<file path="src/rtl/ft_tx_packetizer_if.sv">
// Pixel handshake and FT245-side byte stream bundle.
// slave = packetizer, master = pixel source plus FT245 consumer.
interface ft_tx_packetizer_if;
  logic [15:0] pix_data;
  logic        pix_valid;
  logic        pix_ready;
  logic [7:0]  data_to_ft;
  logic        data_to_ft_avail;
  logic        next_data_to_ft;

  modport slave (
    input  pix_data,
    input  pix_valid,
    output pix_ready,
    output data_to_ft,
    output data_to_ft_avail,
    input  next_data_to_ft
  );

  modport master (
    output pix_data,
    output pix_valid,
    input  pix_ready,
    input  data_to_ft,
    input  data_to_ft_avail,
    output next_data_to_ft
  );
endinterface

</file>
<file path="src/rtl/ft_tx_packetizer.sv">
// Frames 16-bit CCD pixels into A5 5A / counter / pixel bytes
// and buffers them in a show-ahead FIFO for the FT245 stage.
module ft_tx_packetizer #(
  parameter int         AW   = 9,
  parameter logic [7:0] HDR0 = 8'hA5,
  parameter logic [7:0] HDR1 = 8'h5A
) (
  input  logic                 ft_clkout,
  input  logic                 rst_n,
  input  logic                 frame_start,
  input  logic                 frame_end,
  ft_tx_packetizer_if.slave    bus,
  output logic [AW:0]          fifo_level,
  output logic                 frame_active,
  output logic                 proto_err
);

  localparam logic [2:0] ST_IDLE = 3'd0;
  localparam logic [2:0] ST_HDR0 = 3'd1;
  localparam logic [2:0] ST_HDR1 = 3'd2;
  localparam logic [2:0] ST_CNTH = 3'd3;
  localparam logic [2:0] ST_CNTL = 3'd4;
  localparam logic [2:0] ST_PIX  = 3'd5;
  localparam logic [2:0] ST_LO   = 3'd6;

  logic [7:0]  mem [2**AW];
  logic [AW:0] wr_ptr;
  logic [AW:0] rd_ptr;
  logic        full;
  logic        empty;
  logic        wr_en;
  logic [7:0]  wr_data;
  logic        push;
  logic        pop;

  logic [2:0]  state;
  logic [15:0] frame_cnt;
  logic [7:0]  lo_hold;
  logic        end_pend;
  logic        accept;

  assign full  = (wr_ptr[AW] != rd_ptr[AW]) &&
                 (wr_ptr[AW-1:0] == rd_ptr[AW-1:0]);
  assign empty = (wr_ptr == rd_ptr);
  assign push  = wr_en && !full;
  assign pop   = bus.next_data_to_ft && !empty;

  assign bus.data_to_ft       = mem[rd_ptr[AW-1:0]];
  assign bus.data_to_ft_avail = !empty;
  assign fifo_level           = wr_ptr - rd_ptr;
  assign frame_active         = (state != ST_IDLE);

  // A pending close from the header phase wins over new pixels.
  assign accept = bus.pix_valid && bus.pix_ready;

  always_comb begin
    wr_en         = 1'b0;
    wr_data       = 8'h00;
    bus.pix_ready = 1'b0;
    unique case (1'b1)
      (state == ST_HDR0): begin
        wr_en   = 1'b1;
        wr_data = HDR0;
      end
      (state == ST_HDR1): begin
        wr_en   = 1'b1;
        wr_data = HDR1;
      end
      (state == ST_CNTH): begin
        wr_en   = 1'b1;
        wr_data = frame_cnt[15:8];
      end
      (state == ST_CNTL): begin
        wr_en   = 1'b1;
        wr_data = frame_cnt[7:0];
      end
      (state == ST_PIX): begin
        bus.pix_ready = !full && !end_pend;
        wr_en         = bus.pix_valid && !full && !end_pend;
        wr_data       = bus.pix_data[15:8];
      end
      (state == ST_LO): begin
        wr_en   = 1'b1;
        wr_data = lo_hold;
      end
      default: ;
    endcase
  end

  always_ff @(posedge ft_clkout) begin
    if (push) mem[wr_ptr[AW-1:0]] <= wr_data;
  end

  always_ff @(posedge ft_clkout or negedge rst_n) begin
    if (!rst_n) begin
      wr_ptr <= '0;
      rd_ptr <= '0;
    end else begin
      if (push) wr_ptr <= wr_ptr + 1'b1;
      if (pop)  rd_ptr <= rd_ptr + 1'b1;
    end
  end

  always_ff @(posedge ft_clkout or negedge rst_n) begin
    if (!rst_n) begin
      proto_err <= 1'b0;
    end else if (frame_start && state != ST_IDLE) begin
      proto_err <= 1'b1;
    end
  end

  always_ff @(posedge ft_clkout or negedge rst_n) begin
    if (!rst_n) begin
      state     <= ST_IDLE;
      frame_cnt <= '0;
      lo_hold   <= '0;
      end_pend  <= 1'b0;
    end else begin
      unique case (1'b1)
        (state == ST_IDLE): begin
          if (frame_start) begin
            state    <= ST_HDR0;
            end_pend <= frame_end;
          end
        end
        (state == ST_HDR0),
        (state == ST_HDR1),
        (state == ST_CNTH),
        (state == ST_CNTL): begin
          if (frame_end) end_pend <= 1'b1;
          if (!full) begin
            state <= state + 3'd1;
            if (state == ST_CNTL) frame_cnt <= frame_cnt + 16'd1;
          end
        end
        (state == ST_PIX): begin
          if (accept) begin
            lo_hold <= bus.pix_data[7:0];
            state   <= ST_LO;
            if (frame_end) end_pend <= 1'b1;
          end else if (frame_end || end_pend) begin
            state    <= ST_IDLE;
            end_pend <= 1'b0;
          end
        end
        (state == ST_LO): begin
          if (!full) begin
            state    <= (end_pend || frame_end) ? ST_IDLE : ST_PIX;
            end_pend <= 1'b0;
          end else if (frame_end) begin
            end_pend <= 1'b1;
          end
        end
        default: state <= ST_IDLE;
      endcase
    end
  end

endmodule
</file>
<file path="src/flat_wrapper.sv">
// flat-port wrapper written by rule: the top's interface ports become plain ports
module ft_tx_packetizer_flat 
#(
  parameter int         AW   = 9,
  parameter logic [7:0] HDR0 = 8'hA5,
  parameter logic [7:0] HDR1 = 8'h5A
)
  (ft_clkout, rst_n, frame_start, frame_end, fifo_level, frame_active, proto_err, bus_pix_data, bus_pix_valid, bus_pix_ready, bus_data_to_ft, bus_data_to_ft_avail, bus_next_data_to_ft);
  ft_tx_packetizer_if bus_i ();
  input  logic ft_clkout;
  input  logic rst_n;
  input  logic frame_start;
  input  logic frame_end;
  output logic [AW:0] fifo_level;
  output logic frame_active;
  output logic proto_err;
  input wire logic [$bits(bus_i.pix_data)-1:0] bus_pix_data;
  input wire logic [$bits(bus_i.pix_valid)-1:0] bus_pix_valid;
  output wire logic [$bits(bus_i.pix_ready)-1:0] bus_pix_ready;
  output wire logic [$bits(bus_i.data_to_ft)-1:0] bus_data_to_ft;
  output wire logic [$bits(bus_i.data_to_ft_avail)-1:0] bus_data_to_ft_avail;
  input wire logic [$bits(bus_i.next_data_to_ft)-1:0] bus_next_data_to_ft;
  assign bus_i.pix_data = bus_pix_data;
  assign bus_i.pix_valid = bus_pix_valid;
  assign bus_pix_ready = bus_i.pix_ready;
  assign bus_data_to_ft = bus_i.data_to_ft;
  assign bus_data_to_ft_avail = bus_i.data_to_ft_avail;
  assign bus_i.next_data_to_ft = bus_next_data_to_ft;
  ft_tx_packetizer #(.AW(AW), .HDR0(HDR0), .HDR1(HDR1)) u_core (.ft_clkout(ft_clkout), .rst_n(rst_n), .frame_start(frame_start), .frame_end(frame_end), .bus(bus_i), .fifo_level(fifo_level), .frame_active(frame_active), .proto_err(proto_err));
endmodule
</file>
<file path="config.mk">
export PLATFORM = ihp-sg13g2
export DESIGN_NAME = ft_tx_packetizer_flat
export DESIGN_NICKNAME = d
export VERILOG_FILES = /design/src/rtl/ft_tx_packetizer_if.sv /design/src/rtl/ft_tx_packetizer.sv /design/src/flat_wrapper.sv
export SDC_FILE = /design/constraint.sdc
export NUM_CORES = 2
export LEC_CHECK = 0
export ABC_CLOCK_PERIOD_IN_PS = 4500
export BUFFER_PORTS_ARGS = -buffer_cell sg13g2_buf_4
export CAP_MARGIN = 15
export CORE_ASPECT_RATIO = 1.5
export CORE_MARGIN = 18
export CORE_UTILIZATION = 55
export CTS_BUF_LIST = sg13g2_buf_2
export CTS_CLUSTER_SIZE = 4
export DETAILED_ROUTE_END_ITERATION = 12
export PLACE_DENSITY = 0.74
export SLEW_MARGIN = 20
export SYNTH_ARGS = -nofsm -noshare
export SYNTH_HDL_FRONTEND = slang
export SYNTH_SLANG_ARGS = --single-unit
</file>
<file path="constraint.sdc">
create_clock -name ft_clkout -period 4.5 [get_ports ft_clkout]
set_clock_uncertainty 0.15 [all_clocks]
set_input_delay 0.9 -clock ft_clkout [delete_from_list [all_inputs] [get_ports ft_clkout]]
set_output_delay 0.9 -clock ft_clkout [all_outputs]
set_load 0.02 [all_outputs]
</file>
<file path="ihp-sg13g2_excerpts/config.mk">
# From ihp-sg13g2/config.mk (excerpt)
# A value set with ?= is a default, which the design's own settings replace.
export DONT_USE_CELLS += \
sg13g2_lgcp_1 \
sg13g2_sighold \
sg13g2_slgcp_1 \
sg13g2_dfrbp_2
export MIN_ROUTING_LAYER    ?= Metal2
export MAX_ROUTING_LAYER    ?= Metal5
</file>
<file path="ihp-sg13g2_excerpts/tech.lef">
# From ihp-sg13g2/lef/sg13g2_tech.lef (excerpt)
LAYER Metal1
  TYPE ROUTING ;
  DIRECTION HORIZONTAL ;
  PITCH 0.42 ;
  WIDTH 0.16 ;
END Metal1
LAYER Metal2
  TYPE ROUTING ;
  DIRECTION VERTICAL ;
  PITCH 0.48 ;
  WIDTH 0.20 ;
END Metal2
LAYER Metal3
  TYPE ROUTING ;
  DIRECTION HORIZONTAL ;
  PITCH 0.42 ;
  WIDTH 0.20 ;
END Metal3
LAYER Metal4
  TYPE ROUTING ;
  DIRECTION VERTICAL ;
  PITCH 0.48 ;
  WIDTH 0.20 ;
END Metal4
LAYER Metal5
  TYPE ROUTING ;
  DIRECTION HORIZONTAL ;
  PITCH 0.42 ;
  WIDTH 0.20 ;
END Metal5
# From ihp-sg13g2/lef/sg13g2_stdcell.lef (excerpt)
SITE CoreSite
  CLASS CORE ;
  SIZE 0.48 BY 3.78 ;
END CoreSite
</file>
<file path="ihp-sg13g2_excerpts/setRC.tcl">
# From ihp-sg13g2/setRC.tcl (excerpt)
# kohm/um and pF/um, for estimates until the routed wires are extracted.
set_layer_rc -layer Metal2 -resistance 2.53519E-03 -capacitance 1.69121E-04
set_layer_rc -layer Metal3 -resistance 1.54329E-03 -capacitance 1.82832E-04
set_layer_rc -layer Metal4 -resistance 6.31424E-04 -capacitance 1.66454E-04
set_layer_rc -layer Metal5 -resistance 6.84051E-04 -capacitance 8.57431E-05
set_wire_rc -signal -resistance 2.07259E-03 -capacitance 1.73072E-04
set_wire_rc -clock -resistance 2.48603E-03 -capacitance 1.44812E-04
</file>
<file path="ihp-sg13g2_excerpts/cells.lib">
/* Excerpt of the cell library that the flow read, with its values unchanged. Cells: for some kinds
   of gate, the type with the most instances after synthesis. It also covers part of the worst setup
   path after synthesis. Delay tables are given for some arcs of that path. Where several tables fit
   an arc's edges, the slowest sets its delay; tables that set no delay on this path are left out.
   Further tables are examples, with their first few index points only. Other cells, attributes and
   tables are omitted. */
/* ihp-sg13g2/lib/sg13g2_stdcell_typ_1p20V_25C.lib */
library (sg13g2_stdcell_typ_1p20V_25C) {
  delay_model : table_lookup;
  capacitive_load_unit (1,pf);
  leakage_power_unit : "1pW";
  time_unit : "1ns";
  voltage_unit : "1V";
  nom_temperature : 25;
  nom_voltage : 1.2;
  operating_conditions (sg13g2_stdcell_typ_1p20V_25C) {
    process : 1;
    temperature : 25;
    voltage : 1.2;
  }
  power_lut_template (POWER_7x7ds1) {
    variable_1 : input_transition_time;
    variable_2 : total_output_net_capacitance;
  }
  lu_table_template (TIMING_DELAY_7x7ds1) {
    variable_1 : input_net_transition;
    variable_2 : total_output_net_capacitance;
  }
  power_lut_template (passive_POWER_7x1ds1) {
    variable_1 : input_transition_time;
  }
  cell (sg13g2_buf_4) {
    area : 14.5152;
    pin (X) {
      direction : "output";
      function : "A";
      timing () {
        related_pin : "A";
        timing_sense : positive_unate;
        timing_type : combinational;
        cell_rise (TIMING_DELAY_7x7ds1) {
          index_1 ("0.0186, 0.0966, 0.174, 0.3294, 0.6408, 1.263, 2.5074");
          index_2 ("0.001, 0.0936, 0.156, 0.2592, 0.432, 0.72, 1.2");
          values ( \
            "0.0708627, 0.146472, 0.190494, 0.262318, 0.382614, 0.582578, 0.915767", \
            "0.112562, 0.189354, 0.233147, 0.305124, 0.425221, 0.625319, 0.958699", \
            "0.142069, 0.221334, 0.264958, 0.336668, 0.456993, 0.657009, 0.989728", \
            "0.186016, 0.270647, 0.313167, 0.384914, 0.504516, 0.704125, 1.03711", \
            "0.250398, 0.343617, 0.387176, 0.458528, 0.576566, 0.774763, 1.10751", \
            "0.343592, 0.452729, 0.497676, 0.567669, 0.685707, 0.882699, 1.21466", \
            "0.476174, 0.609273, 0.659483, 0.731131, 0.84833, 1.04444, 1.3752" \
          );
        }
      }
    }
    pin (A) {
      direction : "input";
      capacitance : 0.00370215;
    }
  }
  cell (sg13g2_dfrbpq_1) {
    area : 48.9888;
    cell_leakage_power : 510.516;
    pin (Q) {
      direction : "output";
      function : "IQ";
    }
    pin (CLK) {
      direction : "input";
      capacitance : 0.00276968;
      internal_power () {
        rise_power (passive_POWER_7x1ds1) {
          index_1 ("0.0186, 0.0966, 0.174");
          values ( \
            "0.0110468, 0.0106605, 0.0106869" \
          );
        }
      }
    }
    pin (D) {
      direction : "input";
      capacitance : 0.00141962;
    }
    pin (RESET_B) {
      direction : "input";
      capacitance : 0.00508666;
    }
    ff (IQ,IQN) {
      clear : "RESET_B'";
      clocked_on : "CLK";
      next_state : "D";
    }
  }
  cell (sg13g2_mux4_1) {
    area : 38.1024;
    pin (X) {
      direction : "output";
      function : "(A0*(!S0*!S1))+(A1*(S0*!S1))+(A2*(!S0*S1))+(A3*(S0*S1))";
      timing () {
        related_pin : "S0";
        timing_sense : negative_unate;
        timing_type : combinational;
        when : "(A2 * !A3 * S1)";
        cell_fall (TIMING_DELAY_7x7ds1) {
          index_1 ("0.0186, 0.0966, 0.174, 0.3294, 0.6408, 1.263, 2.5074");
          index_2 ("0.001, 0.0234, 0.039, 0.0648, 0.108, 0.18, 0.3");
          values ( \
            "0.194835, 0.275779, 0.316005, 0.376246, 0.473544, 0.633285, 0.898353", \
            "0.234428, 0.315231, 0.355565, 0.416041, 0.513167, 0.672991, 0.938279", \
            "0.259685, 0.3404, 0.380296, 0.440952, 0.538142, 0.697789, 0.963171", \
            "0.296848, 0.377372, 0.417106, 0.477745, 0.574825, 0.734406, 0.999884", \
            "0.352369, 0.433161, 0.472763, 0.533236, 0.630368, 0.789764, 1.05485", \
            "0.432988, 0.514317, 0.554269, 0.61458, 0.711835, 0.871289, 1.13639", \
            "0.545097, 0.628162, 0.66899, 0.729649, 0.827378, 0.987331, 1.25271" \
          );
        }
      }
    }
    pin (A0) {
      direction : "input";
      capacitance : 0.0027824;
    }
    pin (A1) {
      direction : "input";
      capacitance : 0.00275974;
    }
    pin (A2) {
      direction : "input";
      capacitance : 0.00278105;
    }
    pin (A3) {
      direction : "input";
      capacitance : 0.00284281;
    }
    pin (S0) {
      direction : "input";
      capacitance : 0.00824878;
    }
    pin (S1) {
      direction : "input";
      capacitance : 0.00501805;
    }
  }
  cell (sg13g2_nand2_1) {
    area : 7.2576;
    cell_leakage_power : 81.2456;
    pin (Y) {
      direction : "output";
      function : "!(A*B)";
    }
    pin (A) {
      direction : "input";
      capacitance : 0.00288593;
    }
    pin (B) {
      direction : "input";
      capacitance : 0.00297812;
    }
  }
  cell (sg13g2_nor2_1) {
    area : 7.2576;
    cell_leakage_power : 82.9235;
    pin (Y) {
      direction : "output";
      function : "!(A+B)";
    }
    pin (A) {
      direction : "input";
      capacitance : 0.00304068;
    }
    pin (B) {
      direction : "input";
      capacitance : 0.00291906;
    }
  }
  cell (sg13g2_nor2b_1) {
    area : 9.072;
    pin (Y) {
      direction : "output";
      function : "!(A+!B_N)";
      timing () {
        related_pin : "A";
        timing_sense : negative_unate;
        timing_type : combinational;
        cell_fall (TIMING_DELAY_7x7ds1) {
          index_1 ("0.0186, 0.0966, 0.174, 0.3294, 0.6408, 1.263, 2.5074");
          index_2 ("0.001, 0.0234, 0.039, 0.0648, 0.108, 0.18, 0.3");
          values ( \
            "0.0218649, 0.0737125, 0.108211, 0.165156, 0.260477, 0.419347, 0.684112", \
            "0.0430792, 0.119788, 0.157283, 0.215415, 0.310776, 0.469645, 0.734273", \
            "0.0544813, 0.15415, 0.198173, 0.261727, 0.359744, 0.518857, 0.783385", \
            "0.0687593, 0.205549, 0.262289, 0.339516, 0.449647, 0.615229, 0.880707", \
            "0.0872191, 0.280762, 0.358065, 0.460062, 0.597672, 0.79008, 1.07372", \
            "0.108967, 0.384378, 0.495463, 0.635317, 0.822715, 1.06855, 1.40809", \
            "0.130693, 0.515384, 0.677396, 0.882971, 1.1426, 1.48354, 1.92662" \
          );
        }
      }
    }
    pin (A) {
      direction : "input";
      capacitance : 0.00292348;
    }
    pin (B_N) {
      direction : "input";
      capacitance : 0.00226593;
    }
  }
  cell (sg13g2_o21ai_1) {
    area : 9.072;
    cell_leakage_power : 126.64;
    pin (Y) {
      direction : "output";
      function : "!((A1+A2)*B1)";
      internal_power () {
        related_pin : "B1";
        rise_power (POWER_7x7ds1) {
          index_1 ("0.0186, 0.0966, 0.174");
          index_2 ("0.001, 0.0234, 0.039");
          values ( \
            "0.00172614, 0.00224959, 0.00224182", \
            "0.00156982, 0.00200902, 0.00204874", \
            "0.00172095, 0.00186158, 0.00200056" \
          );
        }
      }
    }
    pin (A1) {
      direction : "input";
      capacitance : 0.00337155;
    }
    pin (A2) {
      direction : "input";
      capacitance : 0.0033406;
    }
    pin (B1) {
      direction : "input";
      capacitance : 0.00320963;
    }
  }
}
</file>
The excerpt's cells in the synthesized netlist
{"cell": "dfrbpq_1", "count": 4145, "total_area_um2": 203058.6}
{"cell": "o21ai_1", "count": 2937, "total_area_um2": 26644.5}
{"cell": "nand2_1", "count": 2625, "total_area_um2": 19051.2}
{"cell": "nor2_1", "count": 1805, "total_area_um2": 13100.0}
{"cell": "mux4_1", "count": 862, "total_area_um2": 32844.3}
{"cell": "buf_4", "count": 454, "total_area_um2": 6589.9}
{"cell": "nor2b_1", "count": 46, "total_area_um2": 417.3}
{"cell": "other types (33)", "count": 5387, "total_area_um2": 72668.7}
{"cell": "all cells", "count": 18261, "total_area_um2": 374374.4}

Worst setup path after synthesis, arc by arc
Ideal clock, no wire load.
{"block": "synth_path_start", "path_kind": "register to output", "launch_clk_at_ns": 0.0000}
{"cell": "dfrbpq_1", "arc": "CLK -> Q", "edge_in_out": "rise -> rise", "in_slew_ns": 0.0000, "load_pF": 0.0087, "arc_delay_ns": 0.1698}
{"cell": "buf_8", "arc": "A -> X", "edge_in_out": "rise -> rise", "in_slew_ns": 0.0467, "load_pF": 0.0177, "arc_delay_ns": 0.0761}
{"cell": "buf_8", "arc": "A -> X", "edge_in_out": "rise -> rise", "in_slew_ns": 0.0237, "load_pF": 0.0464, "arc_delay_ns": 0.0761}
{"cell": "buf_8", "arc": "A -> X", "edge_in_out": "rise -> rise", "in_slew_ns": 0.0365, "load_pF": 0.0416, "arc_delay_ns": 0.0805}
{"cell": "buf_4", "arc": "A -> X", "edge_in_out": "rise -> rise", "in_slew_ns": 0.0347, "load_pF": 0.0472, "arc_delay_ns": 0.1173}
{"cell": "buf_4", "arc": "A -> X", "edge_in_out": "rise -> rise", "in_slew_ns": 0.0634, "load_pF": 0.0639, "arc_delay_ns": 0.1466}
{"cell": "buf_4", "arc": "A -> X", "edge_in_out": "rise -> rise", "in_slew_ns": 0.0796, "load_pF": 0.0725, "arc_delay_ns": 0.1626}
{"cell": "mux4_1", "arc": "S0 -> X", "edge_in_out": "rise -> fall", "in_slew_ns": 0.0879, "load_pF": 0.0029, "arc_delay_ns": 0.2369}
{"cell": "a22oi_1", "arc": "B1 -> Y", "edge_in_out": "fall -> rise", "in_slew_ns": 0.0383, "load_pF": 0.0030, "arc_delay_ns": 0.0766}
{"cell": "a21oi_1", "arc": "A1 -> Y", "edge_in_out": "rise -> fall", "in_slew_ns": 0.0681, "load_pF": 0.0030, "arc_delay_ns": 0.0672}
{"cell": "nor4_1", "arc": "B -> Y", "edge_in_out": "fall -> rise", "in_slew_ns": 0.0469, "load_pF": 0.0030, "arc_delay_ns": 0.1439}
{"cell": "nor2b_1", "arc": "A -> Y", "edge_in_out": "rise -> fall", "in_slew_ns": 0.1156, "load_pF": 0.0030, "arc_delay_ns": 0.0534}
{"cell": "nor3_1", "arc": "B -> Y", "edge_in_out": "fall -> rise", "in_slew_ns": 0.0353, "load_pF": 0.0031, "arc_delay_ns": 0.0956}
{"cell": "nand4_1", "arc": "D -> Y", "edge_in_out": "rise -> fall", "in_slew_ns": 0.0808, "load_pF": 0.0200, "arc_delay_ns": 0.2567}
{"block": "synth_capture", "arrival_time_ns": 1.7592, "t_required_ns": 3.4500, "setup_slack_ns": 1.6908}

==> metrics <==
Setup CP Type reg2out; Top delay family on crit path compound AO/OA/AOI/OAI gates; violated checks max-fanout violations, negative setup slack; cells on worst reg2reg path 13; Netlist Area Pre-Place about 370000 um2; total power 106 mW; crit end category output port; final std cells w/o fill 24500; worst skew pair latency 1.10 ns; hold depth 2; RR Startpoint u_core.rd_ptr[5]; worst-margin pin slew 1.38 ns; Initial Utilization 55.1%; yosys warns 1; first-pass GRT wire length 1210000 um; pin count of the biggest net entering global routing 17; drt drc 0; Hold/Removal Path Class reg2reg; Final Hold Viols 0; Post-DP HPWL about 660000 um; RSZ-0062 raised after global routing true; Relative slew margins around 45%; Finish-stage setup viols 8; PortBufs 43; syn avg cell area 20.5 um2; Global Route Usage Sum 14.3%; PD cells 264 nW/um2; sequential share of the synthesized area 54.2%; # rows ~270; GP Congestion 0.517; clk slew on worst S/H paths 0.05 ns; Initial DRC Count 13800; Unique masters post-synth 40; slowest CP cell a221oi_1; RR Endpoint u_core.mem[48][7]; Pre-antenna DRT Iters 5; vias per inst around 6.5; Setup crit start kind flop; CTS buffer count between 1000 and 1500; HP Start u_core.mem[261][0]; Max Clock Freq around 190 MHz; initial antenna violation count 30; share of layout cells above drive strength 1 10.4%; PnR worst setup slack -0.629 ns; max-fanout violation count 13; routed wire length between 800000 and 900000 um; Routed WL per cell around 35 um; Overflow after GRT 0; LEAKAGE a little under 20000 nW; clock sinks 4145; Final Net Count 24400; CTS Buffer Depth 5; Most common cell on crit path buf_2; die span in y 1050 um; Hold Path End u_core.mem[261][0]; crit-path max cell delay approximately 0.46 ns; Placed Cells between 20000 and 25000; DR vias 159000; VDD IR max 16900 uV; CTS tree built; Syn Inst Count 18300; tap cells 0; setup slack, reg-to-reg 0.87 ns; most common cell after layout, fill and taps aside dfrbpq_1; Die Area 743000 um2; Yosys reg bits 4145; worst path bufs/invs 7; IO Pins 44; status complete, but fails checks; worst-path cell chain buf_4 -> buf_2 -> buf_4 -> buf_8 -> o21ai_1 -> a221oi_1 -> buf_2 -> o21ai_1 -> a21o_2 -> a221oi_1 -> nor4_2 -> or3_1 -> nor4_2 -> buf_2 -> buf_8; Pins Over Slew Limit 0; crit-path max FO 8; H-Tree Depth 8; Clock Tree Root buf_2; Main synth FF type dfrbpq_1; Period minus WS final 5.13 ns; Core Region 679000 um2; Die Width 710 um; via count of the first global-routing pass 149000; WP data arrival 4.08 ns; remaining antenna violation count 0; Layout area overhead 7.67%; Final period util 114%; Sum Neg Setup Slack -3.87 ns; commonest non-fill, non-tap cells in the layout 4141 x dfrbpq_1, 4096 x tiehi, 2937 x o21ai_1; Max-Cap Viols 0; data required time of the worst path around 3.5 ns; Critical Path Stages 15
## power by group
part | internal (mW) | total [mW] | switching, mW
Combinational | 15.3 | 37.5 | 22.2
Sequential | 52.4 | 53.2 | 0.774
Clock | 6.33 | 15.8 | 9.44
## registers in the layout, summed over array words and instances, names as in the netlist
| name | count |
|---|---|
| u_core.mem | 4096 |
| u_core.proto_err | 1 |
| u_core.frame_cnt | 16 |
| u_core.rd_ptr | 10 |
| u_core.end_pend | 1 |
| u_core.wr_ptr | 10 |
| u_core.state | 3 |
| u_core.lo_hold | 8 |
## routing by layer
layer	up-vias	GRT usage [%]	share of wire, %	wire length, um
Metal5	-	0.103	0.40	3420
Metal4	240	2.05	10	85700
Metal3	7626	20.5	39	336000
Metal2	76000	36.2	50	431000
Metal1	75100	-	-	-
## logic make-up (layout without fill, tap and decap cells)
kind of cell	Yosys count	in the layout	synth area share [%]
DFF	4145	4145	54.2
AOI/OAI and AO/OA	5038	5038	12.6
xor gates and xnor gates	55	55	0.213
and+or+nand+nor	5609	5609	11.7
other	1	4118	0.00194
buffers and inverters	2217	4307	10.9
muxes	1196	1196	10.4
## layout make-up
cell class | count | area, um2
Inverter | 28 | 169
Multi-Input combinational cell | 11900 | 131000
Fill cell | 34500 | 276000
Sequential cell | 4145 | 203000
Timing Repair Buffer | 2821 | 25800
Clock inverter | 11 | 59.9
Clock buffer | 1447 | 13100
Antenna cell | 22 | 120
Tie cell | 4096 | 29700
## worst max path at each step
stage                           startpoint                end  slack [ns]
after floorplan           u_core.rd_ptr[0]  bus_data_to_ft[2]        1.69
after global placement    u_core.rd_ptr[0]  bus_data_to_ft[4]       -0.27
after detailed placement  u_core.rd_ptr[0]  bus_data_to_ft[4]       -0.57
after CTS                 u_core.rd_ptr[0]  bus_data_to_ft[7]       -0.74
after global routing      u_core.rd_ptr[1]  bus_data_to_ft[3]       -1.06
final                     u_core.rd_ptr[0]  bus_data_to_ft[4]       -0.63
## per-stage QoR
stage	hold slack [ns]	area (um2)	util, %	setup WS (ns)
2_1_floorplan	0.110	404000	-	1.69
3_3_place_gp	0.118	386000	56.8	-0.271
3_5_place_dp	0.123	386000	56.8	-0.565
4_1_cts	0.00577	402000	59.1	-0.741
5_1_grt	0.0325	403000	59.3	-1.06
6_report	0.134	403000	59.3	-0.629
## cell usage after synthesis (all sizes together) (3+ instances only)
| cell type | n | share of area [%] |
|---|---|---|
| dfrbpq | 4145 | 54 |
| o21ai | 2937 | 7.1 |
| nand2 | 2766 | 5.5 |
| buf | 2189 | 11 |
| nor2 | 1959 | 3.9 |
| a21oi | 1695 | 4.1 |
| mux4 | 862 | 8.8 |
| nand2b | 506 | 1.2 |
| mux2 | 334 | 1.6 |
| a22oi | 188 | 0.54 |
| a221oi | 170 | 0.66 |
| nand3 | 85 | 0.21 |
| nor3 | 75 | 0.19 |
| or2 | 54 | 0.13 |
| a21o | 48 | 0.16 |
| nor2b | 47 | 0.11 |
| nand4 | 34 | 0.099 |
| xnor2 | 34 | 0.13 |
| inv | 28 | 0.041 |
| and2 | 27 | 0.065 |
| nor4 | 25 | 0.081 |
| xor2 | 21 | 0.081 |
| nand3b | 9 | 0.031 |
| or3 | 9 | 0.031 |
| and3 | 8 | 0.027 |
| or4 | 3 | 0.012 |
## timing repair
item                       4_1_cts  5_1_grt
hold buffers                    15       12
setup buffers                   26       26
setup endpoints to repair       16       16
gates cloned                     0        0
pin swaps                       83       93
gates resized for setup        419      173
hold endpoints to repair        25       22
## tightest hold or removal path, cell delays in order (launching register included)
cell      delay, ns
dfrbpq_1       0.18
nand2_1        0.03
o21ai_1        0.04
Power figures use the tool's default switching activity.
